$ cat config.mk
export PLATFORM = ihp-sg13g2
export DESIGN_NAME = regfile_write_arbiter_flat
export DESIGN_NICKNAME = d
export VERILOG_FILES = /design/src/rtl/regfile_write_arbiter_pkg.sv /design/src/rtl/regfile_write_arbiter_if.sv /design/src/rtl/regfile_write_arbiter_wb_fifo.sv /design/src/rtl/regfile_write_arbiter.sv /design/src/flat_wrapper.sv
export SDC_FILE = /design/constraint.sdc
export NUM_CORES = 1
export LEC_CHECK = 0
export BUFFER_PORTS_ARGS = -buffer_cell sg13g2_buf_4
export CORE_MARGIN = 22
export CORE_UTILIZATION = 55
export DETAILED_ROUTE_END_ITERATION = 8
export GPL_TIMING_DRIVEN = 0
export PLACE_DENSITY = 0.86
export REMOVE_ABC_BUFFERS = 1
export SETUP_SLACK_MARGIN = 0.05
export SLEW_MARGIN = 20
export SYNTH_ARGS = -nofsm -noshare
export SYNTH_HDL_FRONTEND = slang
export SYNTH_SLANG_ARGS = --single-unit
export TNS_END_PERCENT = 100
$ cat constraint.sdc
create_clock -name clock -period 3.4 [get_ports clock]
set_input_delay 0.17 -clock clock [delete_from_list [all_inputs] [get_ports clock]]
set_output_delay 0.17 -clock clock [all_outputs]
set_load 0.05 [all_outputs]
$ cat src/rtl/regfile_write_arbiter_pkg.sv
// Shared widths, the writeback request record and the onehot helper.
// Used by the arbiter, its result FIFO and the port interface.
package regfile_write_arbiter_pkg;

    localparam int ADDR_W   = 5;
    localparam int DATA_W   = 32;
    localparam int NUM_REGS = 32;

    typedef struct packed {
        logic [ADDR_W-1:0] rd;
        logic [DATA_W-1:0] data;
    } wb_req_t;

    // x0 is hardwired, so it never contributes to the busy mask.
    function automatic logic [NUM_REGS-1:0] rd_onehot(input logic [ADDR_W-1:0] rd);
        rd_onehot = '0;
        if (rd != '0) begin
            rd_onehot[rd] = 1'b1;
        end
    endfunction

endpackage

$ cat src/rtl/regfile_write_arbiter_if.sv
// Pipeline WB, LSU return and register-file write signals of the arbiter.
// slave = arbiter side, master = the driving environment.
interface regfile_write_arbiter_if;
    import regfile_write_arbiter_pkg::*;

    logic                pipe_valid;
    logic [ADDR_W-1:0]   pipe_rd;
    logic [DATA_W-1:0]   pipe_data;
    logic                pipe_ready;
    logic                lsu_valid;
    logic [ADDR_W-1:0]   lsu_rd;
    logic [DATA_W-1:0]   lsu_data;
    logic                lsu_ready;
    logic                wr_en;
    logic [ADDR_W-1:0]   wr_addr;
    logic [DATA_W-1:0]   wr_data;
    logic [NUM_REGS-1:0] busy_mask;

    modport slave (
        input  pipe_valid, pipe_rd, pipe_data,
        input  lsu_valid, lsu_rd, lsu_data,
        output pipe_ready, lsu_ready,
        output wr_en, wr_addr, wr_data, busy_mask
    );

    modport master (
        output pipe_valid, pipe_rd, pipe_data,
        output lsu_valid, lsu_rd, lsu_data,
        input  pipe_ready, lsu_ready,
        input  wr_en, wr_addr, wr_data, busy_mask
    );

endinterface

$ cat src/rtl/regfile_write_arbiter_wb_fifo.sv
// Circular buffer of LSU results; push/pop take effect at the next edge, no bypass.
// Pushes are ignored when full and pops when empty; per-slot valid bits are exported.
module wb_fifo
    import regfile_write_arbiter_pkg::*;
#(
    parameter int DEPTH = 2
) (
    input  logic                  clock,
    input  logic                  reset,
    input  logic                  push_i,
    input  wb_req_t               push_req_i,
    input  logic                  pop_i,
    output wb_req_t               head_o,
    output logic                  full_o,
    output logic                  empty_o,
    output logic [DEPTH-1:0]      entry_vld_o,
    output wb_req_t [DEPTH-1:0]   entries_o
);

    localparam int PTR_W = (DEPTH > 1) ? $clog2(DEPTH) : 1;
    localparam logic [PTR_W-1:0] LAST = PTR_W'(DEPTH - 1);

    wb_req_t [DEPTH-1:0] mem_q;
    logic [DEPTH-1:0]    vld_q, vld_d;
    logic [PTR_W-1:0]    rd_ptr_q, wr_ptr_q;
    logic                push_ok, pop_ok;

    function automatic logic [PTR_W-1:0] next_ptr(input logic [PTR_W-1:0] p);
        next_ptr = (p == LAST) ? '0 : p + 1'b1;
    endfunction

    assign full_o      = &vld_q;
    assign empty_o     = ~|vld_q;
    assign push_ok     = push_i && !full_o;
    assign pop_ok      = pop_i && !empty_o;
    assign head_o      = mem_q[rd_ptr_q];
    assign entry_vld_o = vld_q;
    assign entries_o   = mem_q;

    always_comb begin
        vld_d = vld_q;
        if (pop_ok) begin
            vld_d[rd_ptr_q] = 1'b0;
        end
        if (push_ok) begin
            vld_d[wr_ptr_q] = 1'b1;
        end
    end

    always_ff @(posedge clock) begin
        if (reset) begin
            vld_q    <= '0;
            rd_ptr_q <= '0;
            wr_ptr_q <= '0;
        end else begin
            vld_q <= vld_d;
            if (push_ok) begin
                mem_q[wr_ptr_q] <= push_req_i;
                wr_ptr_q        <= next_ptr(wr_ptr_q);
            end
            if (pop_ok) begin
                rd_ptr_q <= next_ptr(rd_ptr_q);
            end
        end
    end

endmodule

$ cat src/rtl/regfile_write_arbiter.sv
// Shares the register-file write port between pipeline WB and buffered LSU results.
// Write issues one edge after winning; pipe stalls via pipe_ready, LSU via lsu_ready=!full.
module regfile_write_arbiter
    import regfile_write_arbiter_pkg::*;
#(
    parameter int BUF_DEPTH  = 2,
    parameter int STARVE_MAX = 4
) (
    input  logic                     clock,
    input  logic                     reset,
    regfile_write_arbiter_if.slave   bus
);

    localparam int CNT_W = $clog2(STARVE_MAX + 1);
    localparam logic [CNT_W-1:0] STARVE_LIM = CNT_W'(STARVE_MAX);

    wb_req_t                 fifo_head;
    wb_req_t [BUF_DEPTH-1:0] fifo_entries;
    logic [BUF_DEPTH-1:0]    fifo_vld;
    logic                    fifo_full, fifo_empty;
    logic                    fifo_push, fifo_win, pipe_win, pipe_hazard;
    logic [NUM_REGS-1:0]     busy;

    logic                    wr_en_q, wr_en_d;
    logic [ADDR_W-1:0]       wr_addr_q, wr_addr_d;
    logic [DATA_W-1:0]       wr_data_q, wr_data_d;
    logic [CNT_W-1:0]        starve_q, starve_d;

    assign fifo_push = bus.lsu_valid && !fifo_full;

    wb_fifo #(.DEPTH(BUF_DEPTH)) u_fifo (
        .clock       (clock),
        .reset       (reset),
        .push_i      (fifo_push),
        .push_req_i  ('{rd: bus.lsu_rd, data: bus.lsu_data}),
        .pop_i       (fifo_win),
        .head_o      (fifo_head),
        .full_o      (fifo_full),
        .empty_o     (fifo_empty),
        .entry_vld_o (fifo_vld),
        .entries_o   (fifo_entries)
    );

    // Everything not yet retired to the register file: buffered results plus the write in flight.
    always_comb begin
        busy = '0;
        for (int i = 0; i < BUF_DEPTH; i++) begin
            if (fifo_vld[i]) begin
                busy = busy | rd_onehot(fifo_entries[i].rd);
            end
        end
        if (wr_en_q) begin
            busy = busy | rd_onehot(wr_addr_q);
        end
    end

    assign pipe_hazard = bus.pipe_valid && (bus.pipe_rd != '0) && busy[bus.pipe_rd];
    assign fifo_win    = !fifo_empty && ((starve_q == STARVE_LIM) || pipe_hazard || !bus.pipe_valid);
    assign pipe_win    = bus.pipe_valid && !fifo_win && !pipe_hazard;

    always_comb begin
        wr_en_d   = 1'b0;
        wr_addr_d = wr_addr_q;
        wr_data_d = wr_data_q;
        if (fifo_win) begin
            wr_en_d   = (fifo_head.rd != '0);
            wr_addr_d = fifo_head.rd;
            wr_data_d = fifo_head.data;
        end else if (pipe_win) begin
            wr_en_d   = (bus.pipe_rd != '0);
            wr_addr_d = bus.pipe_rd;
            wr_data_d = bus.pipe_data;
        end
    end

    always_comb begin
        starve_d = starve_q;
        if (fifo_empty || fifo_win) begin
            starve_d = '0;
        end else if (pipe_win && (starve_q != STARVE_LIM)) begin
            starve_d = starve_q + 1'b1;
        end
    end

    always_ff @(posedge clock) begin
        if (reset) begin
            wr_en_q   <= 1'b0;
            wr_addr_q <= '0;
            wr_data_q <= '0;
            starve_q  <= '0;
        end else begin
            wr_en_q   <= wr_en_d;
            wr_addr_q <= wr_addr_d;
            wr_data_q <= wr_data_d;
            starve_q  <= starve_d;
        end
    end

    assign bus.pipe_ready = !fifo_win && !pipe_hazard;
    assign bus.lsu_ready  = !fifo_full;
    assign bus.wr_en      = wr_en_q;
    assign bus.wr_addr    = wr_addr_q;
    assign bus.wr_data    = wr_data_q;
    assign bus.busy_mask  = busy;

endmodule

$ cat src/flat_wrapper.sv
// flat-port wrapper written by rule: the top's interface ports become plain ports
module regfile_write_arbiter_flat import regfile_write_arbiter_pkg::*;
#(
    parameter int BUF_DEPTH  = 2,
    parameter int STARVE_MAX = 4
)
  (clock, reset, bus_pipe_valid, bus_pipe_rd, bus_pipe_data, bus_lsu_valid, bus_lsu_rd, bus_lsu_data, bus_pipe_ready, bus_lsu_ready, bus_wr_en, bus_wr_addr, bus_wr_data, bus_busy_mask);
  regfile_write_arbiter_if bus_i ();
  input  logic clock;
  input  logic reset;
  input wire logic [$bits(bus_i.pipe_valid)-1:0] bus_pipe_valid;
  input wire logic [$bits(bus_i.pipe_rd)-1:0] bus_pipe_rd;
  input wire logic [$bits(bus_i.pipe_data)-1:0] bus_pipe_data;
  input wire logic [$bits(bus_i.lsu_valid)-1:0] bus_lsu_valid;
  input wire logic [$bits(bus_i.lsu_rd)-1:0] bus_lsu_rd;
  input wire logic [$bits(bus_i.lsu_data)-1:0] bus_lsu_data;
  output wire logic [$bits(bus_i.pipe_ready)-1:0] bus_pipe_ready;
  output wire logic [$bits(bus_i.lsu_ready)-1:0] bus_lsu_ready;
  output wire logic [$bits(bus_i.wr_en)-1:0] bus_wr_en;
  output wire logic [$bits(bus_i.wr_addr)-1:0] bus_wr_addr;
  output wire logic [$bits(bus_i.wr_data)-1:0] bus_wr_data;
  output wire logic [$bits(bus_i.busy_mask)-1:0] bus_busy_mask;
  assign bus_i.pipe_valid = bus_pipe_valid;
  assign bus_i.pipe_rd = bus_pipe_rd;
  assign bus_i.pipe_data = bus_pipe_data;
  assign bus_i.lsu_valid = bus_lsu_valid;
  assign bus_i.lsu_rd = bus_lsu_rd;
  assign bus_i.lsu_data = bus_lsu_data;
  assign bus_pipe_ready = bus_i.pipe_ready;
  assign bus_lsu_ready = bus_i.lsu_ready;
  assign bus_wr_en = bus_i.wr_en;
  assign bus_wr_addr = bus_i.wr_addr;
  assign bus_wr_data = bus_i.wr_data;
  assign bus_busy_mask = bus_i.busy_mask;
  regfile_write_arbiter #(.BUF_DEPTH(BUF_DEPTH), .STARVE_MAX(STARVE_MAX)) u_core (.clock(clock), .reset(reset), .bus(bus_i));
endmodule
Word-level counts from Yosys, hierarchy flattened --
Cells that the tools add are included.
Word-level totals: register bits after elaboration 119, output and inout port bits 72, word-level logic and storage cells 101
Cells by class: add/sub/neg operators 3, $lt $le $gt $ge 11, equal/unequal tests 2, multiplexer cells 35, bitwise gates (word level) 6, reduce and logical (&&, ||, !) cells 33
Operator list (count):
- 32-bit two-way mux | 10
- 37-bit two-way mux | 3
- 74-bit bitwise mux | 1
- 32-bit OR | 2
- 37-bit demux with 1-bit select | 1
- 5-bit nonzero test | 5
- 5-bit by 6-bit less-than comparator with 1-bit output, second input constant | 4
- 1-bit demux with 5-bit select | 3
- 5-bit by 1-bit >= comparator with 1-bit output, second input constant | 3
- 1-bit logical AND | 15
- 1-bit two-way mux | 10
- 5-bit two-way mux | 2
- 1-bit binary-select mux with 5-bit select | 1
- 1-bit zero test | 5
- 1-bit by 2-bit less-than comparator with 1-bit output, second input constant | 2
- 2-bit two-way mux | 2
- 2-bit AND reduction | 2
- 2-bit OR reduction | 2
- 3-bit by 1-bit adder with 3-bit output, second input constant | 1
- 3-bit == test, second input constant | 1
- 1-bit logical OR | 3
- 3-bit != test, second input constant | 1
- 1-bit adder, second input constant | 2
- 2-bit bitwise AND | 1
- 6 further kinds | 8

Longest topological paths before layout --
Gate-level depths: netlist of the first run.
depth in word-level cells 21, mapped depth 14, mapped depth without buffers 9

By module --
Synthesis of the first run repeated with hierarchy kept, for this count alone.
Unflattened totals: cell total of the unflattened synthesis 893, area, all modules 14616.6 um^2
By module, submodules not included:
- regfile_write_arbiter | times used 1, cells each 671, area an instance 8433.1 um^2, seq. area each 2008.5 um^2
- wb_fifo | times used 1, cells each 222, area an instance 6183.5 um^2, seq. area each 3821.1 um^2

Worst setup path after synthesis of the first run --
OpenSTA, ideal clock, no wires.
path type register to register, start point register u_core.wr_en_q (netlist: u_core.bus.wr_en), end point register u_core.wr_addr_q[3] (netlist: u_core.bus.wr_addr[3]), data arrival time 1.947 ns, setup slack 1.334 ns, cell stages (with the launch flop) 14, clock period less this slack 2.066 ns, path through dfrbpq_1 nor2b_2 buf_4 nand3_1 nand3_1 a21oi_1 a221oi_1 or4_1 nand3_1 buf_4 buf_16 buf_16 a221oi_1 a21o_1
On the way: longest elaborated chain between the ends 11, elaborated cells on any way between the ends 13, those cells by class mux (4); reduce/logical (9)
RTL lines:
- start: declaration | line regfile_write_arbiter.sv:24 | logic wr_en_q, wr_en_d;
- start signal: assignment | line regfile_write_arbiter.sv:92 | wr_en_q <= wr_en_d;
- 32-bit two-way mux * | line regfile_write_arbiter.sv:52 | if (wr_en_q) begin
- via bus_busy_mask[2] | line flat_wrapper.sv:22 | output wire logic [$bits(bus_i.busy_mask)-1:0] bus_busy_mask;
- 1-bit binary-select mux with 5-bit select * | line regfile_write_arbiter.sv:57 | assign pipe_hazard = bus.pipe_valid && (bus.pipe_rd != '0) && busy[bus.pipe_rd];
- 1-bit two-way mux (implied by the code) * | line regfile_write_arbiter.sv:57
- 1-bit logical AND * | line regfile_write_arbiter.sv:57
- 1-bit logical OR (2 in a row) | line regfile_write_arbiter.sv:58 | assign fifo_win = !fifo_empty && ((starve_q == STARVE_LIM) || pipe_hazard || !bus.pipe_valid);
- 1-bit logical AND | line regfile_write_arbiter.sv:58
- 1-bit zero test | line regfile_write_arbiter.sv:59 | assign pipe_win = bus.pipe_valid && !fifo_win && !pipe_hazard;
- 1-bit logical AND (2 in a row) | line regfile_write_arbiter.sv:59
- 2-bit nonzero test (no line)
- end signal: assignment | line regfile_write_arbiter.sv:93 | wr_addr_q <= wr_addr_d;
- end: declaration | line regfile_write_arbiter.sv:25 | logic [ADDR_W-1:0] wr_addr_q, wr_addr_d;
The timed path passes the listed nets; every way through them passes the cells marked *. The select of a mux whose other input is x is not followed. A chain may end at the register's enable or synchronous reset.

Worst setup path in the final report of the first run --
start point register u_core.u_fifo.vld_q[0] (netlist: u_core.u_fifo.entry_vld_o[0]), end point register u_core.wr_data_q[5] (netlist: u_core.bus.wr_data[5])
On the way: longest elaborated chain between the ends 15, elaborated cells on any way between the ends 18, those cells by class mux (6); bitwise (2); reduce/logical (10)
RTL lines:
- start: declaration | line regfile_write_arbiter_wb_fifo.sv:24 | logic [DEPTH-1:0] vld_q, vld_d;
- start signal: assignment | line regfile_write_arbiter_wb_fifo.sv:56 | vld_q <= vld_d;
- 32-bit two-way mux | line regfile_write_arbiter.sv:48 | if (fifo_vld[i]) begin
- 32-bit OR | line regfile_write_arbiter.sv:49 | busy = busy | rd_onehot(fifo_entries[i].rd);
- 32-bit two-way mux | line regfile_write_arbiter.sv:48
- 32-bit OR | line regfile_write_arbiter.sv:53 | busy = busy | rd_onehot(wr_addr_q);
- 32-bit two-way mux | line regfile_write_arbiter.sv:52
- 1-bit binary-select mux with 5-bit select | line regfile_write_arbiter.sv:57
- 1-bit two-way mux (implied by the code) | line regfile_write_arbiter.sv:57
- 1-bit logical AND | line regfile_write_arbiter.sv:57
- 1-bit logical OR (2 in a row) | line regfile_write_arbiter.sv:58
- 1-bit logical AND | line regfile_write_arbiter.sv:58
- 1-bit zero test | line regfile_write_arbiter.sv:59
- 1-bit logical AND (2 in a row) | line regfile_write_arbiter.sv:59
- 2-bit nonzero test (no line)
- end signal: assignment | line regfile_write_arbiter.sv:94 | wr_data_q <= wr_data_d;
- end: declaration | line regfile_write_arbiter.sv:26 | logic [DATA_W-1:0] wr_data_q, wr_data_d;
Several ways; a longest one is shown, not always the timed one. The select of a mux whose other input is x is not followed.

==> summary.txt, run 1 <==
Floorplan
  – Die area: 39100 um^2
  – Die W: 198 um
  – IO Pins: 150
  – Site Rows: 40
  – Core area: 23200 um^2
  – Initial Util: 56.0%
  – # Taps: 0
  – Die extent in y: 198 um

Run status
  – Violated checks: fanout limit
  – Status: complete, but fails checks

Placement
  – Placed wire-length estimate: 25900 um
  – Post-DP Area: 15700 um^2
  – Gpl congestion: 0.579
  – I/O Buffers: 148

GRT
  – Largest net degree at the start of global routing: 17
  – Gr usage total: 12.5%
  – First-pass GRT wire length: 55300 um
  – Global route total overflow: 0
  – Number of global-route vias before repair: 7640
  – Initial antenna violation count: 0

STA
  – Skew final: 0.0152 ns
  – Final Max Tran Viols: 0
  – Achievable Freq: 349 MHz
  – Min Tclk post-route: 2.87 ns
  – Tightest Pin Transition: 0.393 ns
  – Slew headroom: 84.3%
  – Unrepaired setup endpoints after global routing: false
  – Max-fanout violation count: 1
  – Final Cycle Share: 84.3%
  – Final setup violation count: 0
  – Final hold violation count: 0

Worst setup path
  – Critical Setup Path Class: flop to flop
  – CP Max Fanout: 8
  – CP Depth: 13
  – Critical path's slowest cell: nor2b_1
  – Reg2reg path depth: 13
  – CP Capture Point: u_core.bus.wr_data[5]
  – FF-to-FF End: u_core.bus.wr_data[5]
  – CP startpoint: u_core.u_fifo.entry_vld_o[0]
  – Critical path arrival: 3.11 ns
  – CP Launch Type: flop
  – Most numerous cell on the critical path: buf_1
  – Worst R2R Start: u_core.u_fifo.entry_vld_o[0]
  – Critical path's largest stage delay: 0.39 ns
  – Cell Chain, Critical Path: buf_1 > nor2b_1 > nand4_1 > nand4_1 > nand3_1 > a221oi_1 > or3_1 > a21oi_2 > nor3_1 > buf_1 > buf_1 > buf_1 > a21o_1
  – Family with the most delay on the worst path: simple AND/OR/NAND/NOR gates
  – CP Data Required Time: 3.65 ns
  – Worst Path Buf+Inv: 4
  – R2R setup slack: 0.53 ns
  – CP Capture Type: flop

Clock network
  – CTS resizes: 0
  – Num CTS Buffers: 49
  – Hold Buf Count CTS: 37
  – Post-CTS setup repair buffer count: 0
  – CTS tree: built
  – Clk buf depth: 3
  – H-tree depth: 5
  – Clock Tree Root: buf_8
  – Clk Latency, worst-skew pair: 0.37 ns
  – Clk sinks: 119
  – CTS clk-pin slew, worst paths: 0.03 ns

Routing
  – Final ANT Viol Nets: 0
  – Wire per inst: 31.2 um
  – DRT Pass-1 Iters: 4
  – DRC: 0
  – Via density: 6.42
  – Routed WL: 36800 um
  – DR iter-0 viols: 772
  – DR vias: 7584

Yosys
  – Post-synth top area share: 44.8%
  – Top_reg_cell synth: dfrbpq_1
  – Seq/Total Area, Yosys: 44.8%
  – Area contributors post-synth: dfrbpq_1 45%, mux2_1 6.6%, a221oi_1 5.4%
  – Cell count after synthesis: 805
  – Post-synth cell types: 36
  – Cell Area, Synth: 13000 um^2
  – Yosys warnings: 1
  – Avg Cell Area, Syn: 16.1 um^2
  – Yosys top cell by area: dfrbpq_1
  – Top post-synthesis cells by count: 119 x dfrbpq_1, 78 x inv_1, 76 x o21ai_1
  – Yosys reg bits: 119
  – Cell with the most instances after synthesis: dfrbpq_1

Final layout
  – Final instance area: 17800 um^2
  – Antenna fix cells: 0
  – Nets: 1252
  – Layout overhead on the synthesized area: 37.1%
  – Share of layout cells above drive strength 1: 17.8%

Worst hold path
  – Hold Path Class: input port to flop

Power
  – Leak: 511 nW
  – Total Power: 0.00553 W
  – Max VDD drop: 4.28 mV
  – Pwr per Cell Area: 310 nW/um^2

Job
  – MaxCap Viol Count: 0
-- sequential cells by signal (all words and copies together), names as in the netlist --
| register | flops |
|---|---|
| u_core.u_fifo.rd_ptr_q | 1 |
| u_core.u_fifo.entry_vld_o | 2 |
| u_core.starve_q | 3 |
| u_core.bus.wr_en | 1 |
| u_core.u_fifo.wr_ptr_q | 1 |
| u_core.bus.wr_addr | 5 |
| u_core.bus.wr_data | 32 |
| u_core.u_fifo.entries_o | 74 |
-- power by group --
| group | internal, W | switching, W |
|---|---|---|
| combinational | 0.000434 | 0.000687 |
| clock | 0.00140 | 0.000573 |
| sequential | 0.00231 | 0.000125 |
| total | 0.00415 | 0.00139 |
-- how the worst min path moves through the flow --
stage / from / cells after the start / endpoint
2_1_floorplan: reset / 1 / u_core.bus.wr_en
3_3_place_gp: u_core.u_fifo.entries_o[20] / 2 / u_core.u_fifo.entries_o[20]
3_5_place_dp: u_core.u_fifo.entries_o[28] / 2 / u_core.u_fifo.entries_o[28]
4_1_cts: bus_pipe_data[15] / 4 / u_core.bus.wr_data[15]
5_1_grt: bus_pipe_data[15] / 4 / u_core.bus.wr_data[15]
6_report: bus_pipe_data[6] / 4 / u_core.bus.wr_data[6]
-- layout by cell type, fill, tap and decap left out, types with 16 or more instances in the layout --
| cell | netlist | final |
|---|---|---|
| buf_4 | 13 | 148 |
| dfrbpq_1 | 119 | 119 |
| tiehi | 1 | 119 |
| buf_1 | 27 | 90 |
| inv_1 | 78 | 87 |
| o21ai_1 | 76 | 76 |
| nand2_1 | 52 | 52 |
| a221oi_1 | 48 | 48 |
| mux2_1 | 47 | 47 |
| nand3_1 | 41 | 41 |
| a21o_1 | 38 | 38 |
| a21oi_1 | 37 | 37 |
| dlygate4sd3_1 | 0 | 37 |
| buf_8 | 15 | 33 |
| nor2_1 | 27 | 27 |
| nor3_1 | 24 | 24 |
| nor4_1 | 24 | 24 |
| and2_1 | 19 | 19 |
| nand2b_1 | 18 | 18 |
| nand4_1 | 18 | 18 |
| buf_16 | 2 | 16 |
-- stage by stage --
| stage | worst slack (ns) | util [%] | cells | hold WS (ns) | setup TNS [ns] |
|---|---|---|---|---|---|
| detailed placement | 0.686 | 67.5 | 1086 | 0.296 | 0 |
| floorplan | 0.0602 | - | 848 | 0.223 | 0 |
| finish | 0.534 | 76.7 | 1181 | 0.0665 | 0 |
| global route | 0.368 | 76.7 | 1181 | 0.0550 | 0 |
| CTS | 0.649 | 76.7 | 1181 | 0.0506 | 0 |
| global placement | -0.957 | 64.6 | 996 | 0.293 | -59.32 |
-- cell families (layout without fill, tap and decap cells) --
logic type | count (synthesis) | count (layout) | synth area share [%]
AND/OR/NAND/NOR | 273 | 273 | 19.5
AO/OA/AOI/OAI | 208 | 208 | 17.7
buffers and inverters | 153 | 411 | 10.9
flip-flops | 119 | 119 | 44.8
multiplexers | 47 | 47 | 6.56
XOR/XNOR | 3 | 3 | 0.335
other | 2 | 120 | 0.112
-- layout make-up --
| cell class | count | area [um^2] |
|---|---|---|
| inverter | 78 | 425 |
| tie | 120 | 871 |
| sequential | 119 | 5830 |
| fill | 881 | 5400 |
| multi-input combinational | 531 | 5740 |
| timing repair buffer | 275 | 3410 |
| clock buffer | 49 | 1500 |
| clock inverter | 9 | 49.0 |
-- per-layer routing --
layer   wire [um]  global-route usage [%]  up-vias  part of all wire, %
Metal1          -                       -     3579                    -
Metal2      18300                    31.7     3562                   50
Metal3      15600                    18.5      438                   42
Metal4       2990                    1.43        5                  8.1
Metal5         12                       0        -                0.033
-- tightest hold or removal path, delay by kind of cell --
family          cells  cell delay, ns
compound gates      2            0.14
buf+inv             2            0.09
Power figures use the tool's default switching activity.
==> run 2: changes to the inputs <==
==> constraint.sdc (replaced) <==
create_clock -name clock -period 2.9 [get_ports clock]
set_input_delay 0.145 -clock clock [delete_from_list [all_inputs] [get_ports clock]]
set_output_delay 0.145 -clock clock [all_outputs]
set_load 0.05 [all_outputs]
==> run 2 against run 1 <==
The flow still finishes with violations (fanout limit). Register-to-register slack worse by 0.33 ns. Sequential power increased by 17%. Via count increased by 0.71%. Largest cell class unchanged.
==> summary.txt, run 2 (synthesized netlist as in run 1, its figures left out) <==
STA
  – Sum Neg Setup Slack: 0 ns
  – Final Max Tran Viols: 0
  – Slew headroom: 87.2%
  – Unrepaired setup endpoints after global routing: false
  – Max-fanout violation count: 1
  – Tightest Pin Transition: 0.320 ns
  – Achievable Freq: 370 MHz
  – Hold slack: 0.0414 ns
  – Final Cycle Share: 93.1%
  – Final hold violation count: 0
  – Min Tclk post-route: 2.70 ns
  – Final setup violation count: 0
  – Skew final: 0.0143 ns

Job
  – MaxCap Viol Count: 0

Power
  – Pwr per Cell Area: 364 nW/um^2
  – Total Power: 0.00649 W
  – Max VDD drop: 5.01 mV
  – Leak: 510 nW
  – Int Pwr: 0.00486 W
  – Switching power total: 0.00162 W
  – Net Sw Frac: 25.0%
  – Combinational power share: 20.3%
  – Reg power frac: 44.1%
  – Clock share of power: 35.6%

Routing
  – Routed WL: 36800 um
  – DR iter-0 viols: 803
  – DR vias: 7638
  – Via density: 6.47
  – Final ANT Viol Nets: 0
  – DRC: 0
  – DRT Pass-1 Iters: 5
  – Wire per inst: 31.2 um

Clock network
  – CTS tree: built
  – Num CTS Buffers: 49
  – Clk buf depth: 3
  – Clk sinks: 119
  – H-tree depth: 5
  – CTS clk-pin slew, worst paths: 0.03 ns
  – Clk Latency, worst-skew pair: 0.37 ns
  – Clock Tree Root: buf_8

Floorplan
  – # Taps: 0
  – Site Rows: 40
  – Die extent in y: 198 um
  – Die area: 39100 um^2
  – IO Pins: 150
  – Die W: 198 um
  – Initial Util: 56.0%
  – Core area: 23200 um^2

Worst setup path
  – CP Data Required Time: 3.15 ns
  – CP Capture Type: flop
  – CP Launch Type: flop
  – Family with the most delay on the worst path: simple AND/OR/NAND/NOR gates
  – Critical path's slowest cell: a221oi_1
  – CP Max Fanout: 8
  – Worst Path Buf+Inv: 4
  – Critical Setup Path Class: flop to flop
  – Cell Chain, Critical Path: buf_1 > nor2b_2 > nand4_1 > nand4_1 > nand3_1 > a221oi_1 > nor4_1 > nor3_1 > buf_1 > buf_1 > buf_1 > a221oi_1 > a21o_1
  – Most numerous cell on the critical path: buf_1
  – Critical path arrival: 2.95 ns
  – Critical path's largest stage delay: 0.32 ns

Placement
  – Post-DP Area: 15700 um^2
  – Placed wire-length estimate: 25900 um
  – Gpl congestion: 0.579
  – I/O Buffers: 148

Final layout
  – Final instance area: 17800 um^2
  – Layout overhead on the synthesized area: 37.1%
  – Most frequent cells in the layout: 148 x buf_4, 119 x dfrbpq_1, 119 x tiehi
  – Antenna fix cells: 0
  – Max reg flops: 74
  – Leading cell type in the layout, fill and taps excluded: buf_4
  – Fin util: 76.8%
  – Share of layout cells above drive strength 1: 18.0%
  – Nets: 1252

GRT
  – Largest net degree at the start of global routing: 17
  – Initial antenna violation count: 0
  – Global route total overflow: 0
  – First-pass GRT wire length: 55300 um
  – Gr usage total: 12.5%
  – Number of global-route vias before repair: 7640

Run status
  – Violated checks: fanout limit
  – Status: complete, but fails checks

Worst hold path
  – Hold Path Class: input port to flop
==> run 2: cell types whose count changed in the layout (fill, tap and decap cells not counted) <==
cell	delta
buf_1	-1
buf_2	+1
nor2b_1	-1
nor2b_2	+1
==> run 2: metrics by stage <==
step | instances | worst slack [ns]
finish | 1181 | 0.199
global route | 1181 | 0.0779
CTS | 1181 | 0.149
detailed placement | 1086 | 0.186
global placement | 996 | -1.46
floorplan | 848 | -0.440
==> run 2: cell type report <==
class	instances	area, um^2
Tie cell	120	871
Inverter	78	425
Sequential cell	119	5830
Fill cell	881	5400
Clock inverter	9	49.0
Multi-Input combinational cell	531	5740
Clock buffer	49	1500
Timing Repair Buffer	275	3410
==> run 2: per-layer routing <==
layer	wire, um	part of all wire, %	global-route usage [%]	vias up
Metal5	47	0.13	0	-
Metal4	3380	9.2	1.43	16
Metal3	15500	42	18.5	499
Metal2	17900	49	31.7	3546
Metal1	-	-	-	3577
==> run 2: power by group through the flow <==
stage | Combinational [W] | Clock, W | Sequential (W)
after floorplan | 0.000572 | 0 | 0.00302
after detailed placement | 0.00122 | 0 | 0.00287
after global routing | 0.00140 | 0.00240 | 0.00288
after CTS | 0.00127 | 0.00231 | 0.00285
after global placement | 0.00107 | 0 | 0.00294
final | 0.00131 | 0.00231 | 0.00286
==> run 2: tightest hold or removal path, delay by kind of cell <==
kind | cells | cell delay, ns
buf+inv | 2 | 0.09
compound gates | 2 | 0.14
==> run 2: worst paths after layout <==
check                                                  start                     end  slack [ns]  cells after the start
worst max-delay path            u_core.u_fifo.entry_vld_o[0]  u_core.bus.wr_data[22]        0.20                     13
worst min-delay path                        bus_pipe_data[6]   u_core.bus.wr_data[6]        0.04                      4
worst max register to register  u_core.u_fifo.entry_vld_o[0]  u_core.bus.wr_data[22]        0.20                     13
worst min register to register            u_core.starve_q[0]      u_core.starve_q[0]        0.31                      1
==> run 2: timing repair <==
item	4_1_cts	5_1_grt
setup buffers	0	0
hold endpoints to repair	73	0
hold buffers	37	0
gates resized for setup	0	2
endpoints found under the setup margin	0	31
